### src/rtl/twos_comp_pkg.sv
// twos_comp_pkg: shared state encoding, sign extension and signed range helpers.
package twos_comp_pkg;
    typedef enum logic {ST_ACC = 1'b0, ST_OUT = 1'b1} state_t;
    function automatic logic [63:0] sext(input logic [63:0] v, input int w);
        return 64'($signed(v << (64 - w)) >>> (64 - w));
    endfunction
    function automatic logic [63:0] acc_max(input int w);
        return (64'd1 << (w - 1)) - 64'd1;
    endfunction
    function automatic logic [63:0] acc_min(input int w);
        return ~acc_max(w);
    endfunction
endpackage

### src/rtl/tc_sat_adder.sv
// tc_sat_adder: signed add with overflow detect; clamps when TC_ACC_SATURATE_EN is defined.
module tc_sat_adder #(
    parameter int W = 8
) (
    input  logic [W-1:0] a,
    input  logic [W-1:0] b,
    output logic [W-1:0] sum,
    output logic         ovf
);
    logic [W-1:0] raw;
    always_comb begin
        raw = a + b;
        ovf = (a[W-1] == b[W-1]) && (raw[W-1] != a[W-1]);
`ifdef TC_ACC_SATURATE_EN
        sum = ovf ? (a[W-1] ? W'(twos_comp_pkg::acc_min(W)) : W'(twos_comp_pkg::acc_max(W))) : raw;
`else
        sum = raw;
`endif
    end
endmodule

### src/rtl/twos_comp_frame_acc.sv
// twos_comp_frame_acc: sums FRAME_LEN signed words per frame and hands out the total with a
// sticky overflow flag; define TC_ACC_SATURATE_EN to clamp instead of wrap.
module twos_comp_frame_acc
    import twos_comp_pkg::*;
#(
    parameter int IN_W      = 4,
    parameter int ACC_W     = 8,
    parameter int FRAME_LEN = 4
) (
    input  logic             clk,
    input  logic             rst,
    input  logic             clr,
    input  logic             in_valid,
    output logic             in_ready,
    input  logic [IN_W-1:0]  in_data,
    output logic             out_valid,
    input  logic             out_ready,
    output logic [ACC_W-1:0] out_data,
    output logic             out_ovf
);
    localparam int CW = $clog2(FRAME_LEN) + 1;
    state_t          state;
    logic [CW-1:0]   count;
    logic [ACC_W-1:0] acc, sum, addend;
    logic            ovf_r, ovf;
    assign addend   = ACC_W'(sext(64'(in_data), IN_W));
    assign in_ready = (state == ST_ACC);
    tc_sat_adder #(.W(ACC_W)) u_add (.a(acc), .b(addend), .sum(sum), .ovf(ovf));
    always_ff @(posedge clk or posedge rst) begin
        if (rst) begin
            state     <= ST_ACC;
            count     <= '0;
            acc       <= '0;
            ovf_r     <= 1'b0;
            out_valid <= 1'b0;
            out_data  <= '0;
            out_ovf   <= 1'b0;
        end else if (clr) begin
            state     <= ST_ACC;
            count     <= '0;
            acc       <= '0;
            ovf_r     <= 1'b0;
            out_valid <= 1'b0;
            out_data  <= '0;
            out_ovf   <= 1'b0;
        end else if (state == ST_ACC) begin
            if (in_valid && in_ready) begin
                acc   <= sum;
                count <= count + 1'b1;
                ovf_r <= ovf_r | ovf;
                if (count == CW'(FRAME_LEN - 1)) begin
                    out_data  <= sum;
                    out_ovf   <= ovf_r | ovf;
                    out_valid <= 1'b1;
                    state     <= ST_OUT;
                end
            end
        end else if (out_valid && out_ready) begin
            out_valid <= 1'b0;
            acc       <= '0;
            count     <= '0;
            ovf_r     <= 1'b0;
            state     <= ST_ACC;
        end
    end
endmodule
### config.mk
export PLATFORM = asap7
export DESIGN_NAME = twos_comp_frame_acc
export DESIGN_NICKNAME = d
export VERILOG_FILES = /design/src/rtl/twos_comp_pkg.sv /design/src/rtl/tc_sat_adder.sv /design/src/rtl/twos_comp_frame_acc.sv
export SDC_FILE = /design/constraint.sdc
export NUM_CORES = 1
export LEC_CHECK = 0
export BUFFER_PORTS_ARGS = -buffer_cell BUFx2_ASAP7_75t_R
export CAP_MARGIN = 20
export CELL_PAD_IN_SITES_DETAIL_PLACEMENT = 0
export CELL_PAD_IN_SITES_GLOBAL_PLACEMENT = 2
export CORE_MARGIN = 1
export CORE_UTILIZATION = 25
export CORNER = WC
export CTS_BUF_LIST = BUFx8_ASAP7_75t_R
export CTS_CLUSTER_DIAMETER = 40
export DETAILED_ROUTE_END_ITERATION = 10
export GPL_TIMING_DRIVEN = 0
export PLACE_DENSITY_LB_ADDON = 0.1
export REMOVE_ABC_BUFFERS = 1
export SLEW_MARGIN = 10
export SYNTH_ARGS = -nofsm -noshare
export SYNTH_HDL_FRONTEND = slang
export SYNTH_SLANG_ARGS = --single-unit
### constraint.sdc
# times in ps, capacitances in fF
create_clock -name clk -period 500 [get_ports clk]
set_input_delay 100 -clock clk [delete_from_list [all_inputs] [get_ports clk]]
set_output_delay 100 -clock clk [all_outputs]
set_load 10 [all_outputs]
==> results.py <==
metrics = {
    "status": {
        "status": "complete, no violations",
    },
    "clock_network": {
        "hold_buffers": 0,
        "numCtsBuffers": 3,
        "cts_tree": "built",
        "clk_latency_ps": 65,
        "cts.reportedPaths.clkPinSlew_ps": 26,
        "htree_num_levels": 1,
        "cts-root-buf": "BUFx8",
        "clock_path_buffers": 2,
        "cts_sinks": 23,
        "cts_resized": 0,
    },
    "routing": {
        "drc": 0,
        "avgRoutedWirePerCell_um": 1.64,
        "dr_wl_m3_um": 192,
        "wl_um": 403,
        "dr_wl_m4_um": 26,
        "viasPerCell": 5.56,
        "dr.first_iter.drc_count": 13,
        "m2_length_um": 171,
        "num_vias": 1362,
        "drtAntennaViolNets": 0,
        "dr.pass1.iters": 3,
    },
    "setup_path": {
        "arrival_ps": 517,
        "required_ps": 531,
        "crit_path_end_kind": "flip-flop",
        "max_stage_delay_ps": 110,
        "worstPathMaxFanout": 5,
        "crit_slowest_cell": "DFFASRHQNx1",
        "worst-setup-path-type": "reg -> reg",
        "crit_family": "simple AND/OR/NAND/NOR gates",
        "crit_chain": "OA211x2, NOR3x1, FAx1, OR4x2, INVx1, AO21x1, XOR2x2, OAI22x1",
        "path_buf_inv": 1,
        "start_kind": "flip-flop",
    },
    "placement": {
        "io_buffers": 19,
        "place.gp.congestion": 0.531,
        "place_hpwl_um": 306,
        "post_dp_cell_area_sq_um": 23.9,
    },
    "global_routing": {
        "grtUsageTotal": 0.0424,
        "grt_pass1_wl_um": 644,
        "grt_max_degree": 15,
        "grt_pass1_vias": 1274,
        "overflow": 0,
    },
    "sta": {
        "hold_ws_ps": 46.5,
        "finalCriticalPeriod_ps": 486,
        "maxSlewHeadroom": 0.516,
        "hold_viol": 0,
        "min_period_over_period": 0.971,
        "worst_slew_pin_slew_ps": 155,
        "finalSetupViolCount": 0,
        "fin_worst_skew_ps": 2.42,
        "slew_violations": 0,
        "max_freq_mhz": 2060,
        "rsz0062_at_grt": "no",
        "final.setup.tns_ps": 0,
    },
    "final_layout": {
        "final_common_cell": "INVx1",
        "area_delta_synth_final_pct": 24.3,
        "utilization": 0.323,
        "layout_common_cells": "25 x INVx1, 24 x BUFx2, 23 x DFFASRHQNx1, 23 x TIEHIx1, 13 x OAI22x1",
        "final_nets": 193,
        "finalInstanceArea_sq_um": 24.9,
        "drive_gt1_frac": 0.298,
        "n_antenna_cell": 0,
    },
    "logic_synthesis": {
        "yosys.area.top_type": "DFFASRHQNx1",
        "synth.area.top_cells": "DFFASRHQNx1 44%, OAI22x1 9.5%, INVx1 5.5%",
        "ys_seq_elements": 23,
        "synth_top_area_share": 0.436,
        "async_reset_ff_frac": 1.00,
        "synth_compound_area_frac": 0.228,
        "syn_inst": 135,
        "synthSimpleGateAreaFrac": 0.177,
        "synth_comb_area_leader": "compound AO/OA/AOI/OAI gates",
        "yosys_warnings": 1,
        "ys_types": 33,
        "netlist_area_sq_um": 20.0,
        "ys.flop_type": "DFFASRHQNx1",
        "synth_fa_ha_area_frac": 0.0204,
        "ys_seq_area_frac": 0.436,
        "syn_area_per_cell_sq_um": 0.148,
        "synthXorXnorAreaFrac": 0.0568,
    },
    "job": {
        "cap_violations": 0,
    },
    "floorplan": {
        "coreArea_sq_um": 77.0,
        "num_rows": 32,
        "dieWidth_um": 10.9,
        "fp.dieH_um": 10.9,
        "dieArea_sq_um": 120,
        "start_util": 0.260,
        "ioPinCount": 20,
    },
    "pwr": {
        "ir_drop_v": 0.000991,
        "power_density_nw_per_um2": 4690,
        "p_leak_nw": 223,
        "power_w": 0.000117,
    },
    "hold_path": {
        "hold_class": "in -> async",
    },
}
==> layout make-up <==
type	instances	area [sq um]
clock buffer	3	0.525
tap	64	1.87
timing repair buffer	25	1.95
clock inverter	1	0.0437
multi-input combinational	81	9.65
inverter	25	1.11
fill	376	52.1
sequential	23	8.72
tie	23	1.01
==> flip-flops by register name, indices dropped and copies added, names as in the netlist <==
| name | cells |
|---|---|
| acc | 8 |
| count | 3 |
| out_data | 8 |
| out_ovf | 1 |
| out_valid | 1 |
| ovf_r | 1 |
| state | 1 |
==> path summary, 6_finish.rpt <==
path                       cells past startpoint          end  slack (ps)         from
max                                            8  out_data[6]          14       acc[2]
min                                            2  out_data[2]          47          rst
max reg2reg                                    8  out_data[6]          14       acc[2]
min reg2reg                                    1  out_data[5]          82  out_data[5]
max in group asynchronous                      3       acc[4]         375          rst
min in group clk                               3        state          74    out_ready
==> logic make-up after synthesis <==
family / count (synthesis)
fa+ha+maj: 2
compound gates: 37
xor+xnor: 7
simple gates: 35
buf+inv: 30
flops: 23
other cells: 1
==> routing by layer <==
metal	GRT usage	vias up	share of wire
M1	-	525	-
M2	0.0983	765	0.42
M3	0.0808	58	0.48
M4	0.0126	14	0.065
M5	0.0155	0	0.032
M6	0	0	0
M7	0	-	0
==> per-stage QoR <==
step / setup slack (ps) / cells
2_1_floorplan: 13.2 / 152
3_3_place_gp: -26.8 / 235
3_5_place_dp: -27.7 / 236
4_1_cts: 4.35 / 243
5_1_grt: 1.54 / 245
6_report: 14.5 / 245
==> power breakdown <==
part	leakage (nW)	internal (W)	switching [W]
clock	10.3	0.0000163	0.0000144
combinational	167	0.0000220	0.0000241
sequential	45.2	0.0000341	0.00000561
total	223	0.0000724	0.0000441
==> Yosys cell counts, drive strengths merged, types with 2 or more instances <==
| cell | instances |
|---|---|
| OAI21 | 3 |
| XNOR2 | 5 |
| INV | 25 |
| OR4 | 5 |
| AO21 | 6 |
| XOR2 | 2 |
| DFFASRHQN | 23 |
| NOR3 | 2 |
| FA | 2 |
| NOR2 | 2 |
| NAND3 | 2 |
| OR3 | 3 |
| OA21 | 6 |
| AO22 | 2 |
| AND2 | 3 |
| OAI22 | 13 |
| NAND2 | 7 |
| AND3 | 6 |
| AOI21 | 3 |
| OR2 | 3 |
| BUF | 5 |
==> repair_timing <==
| action | 4_1_cts | 5_1_grt |
|---|---|---|
| hold endpoints to repair | 0 | 0 |
| setup endpoints to repair | 2 | 2 |
| setup buffers | 3 | 2 |
No activity file was read; power rests on OpenSTA's default activity.
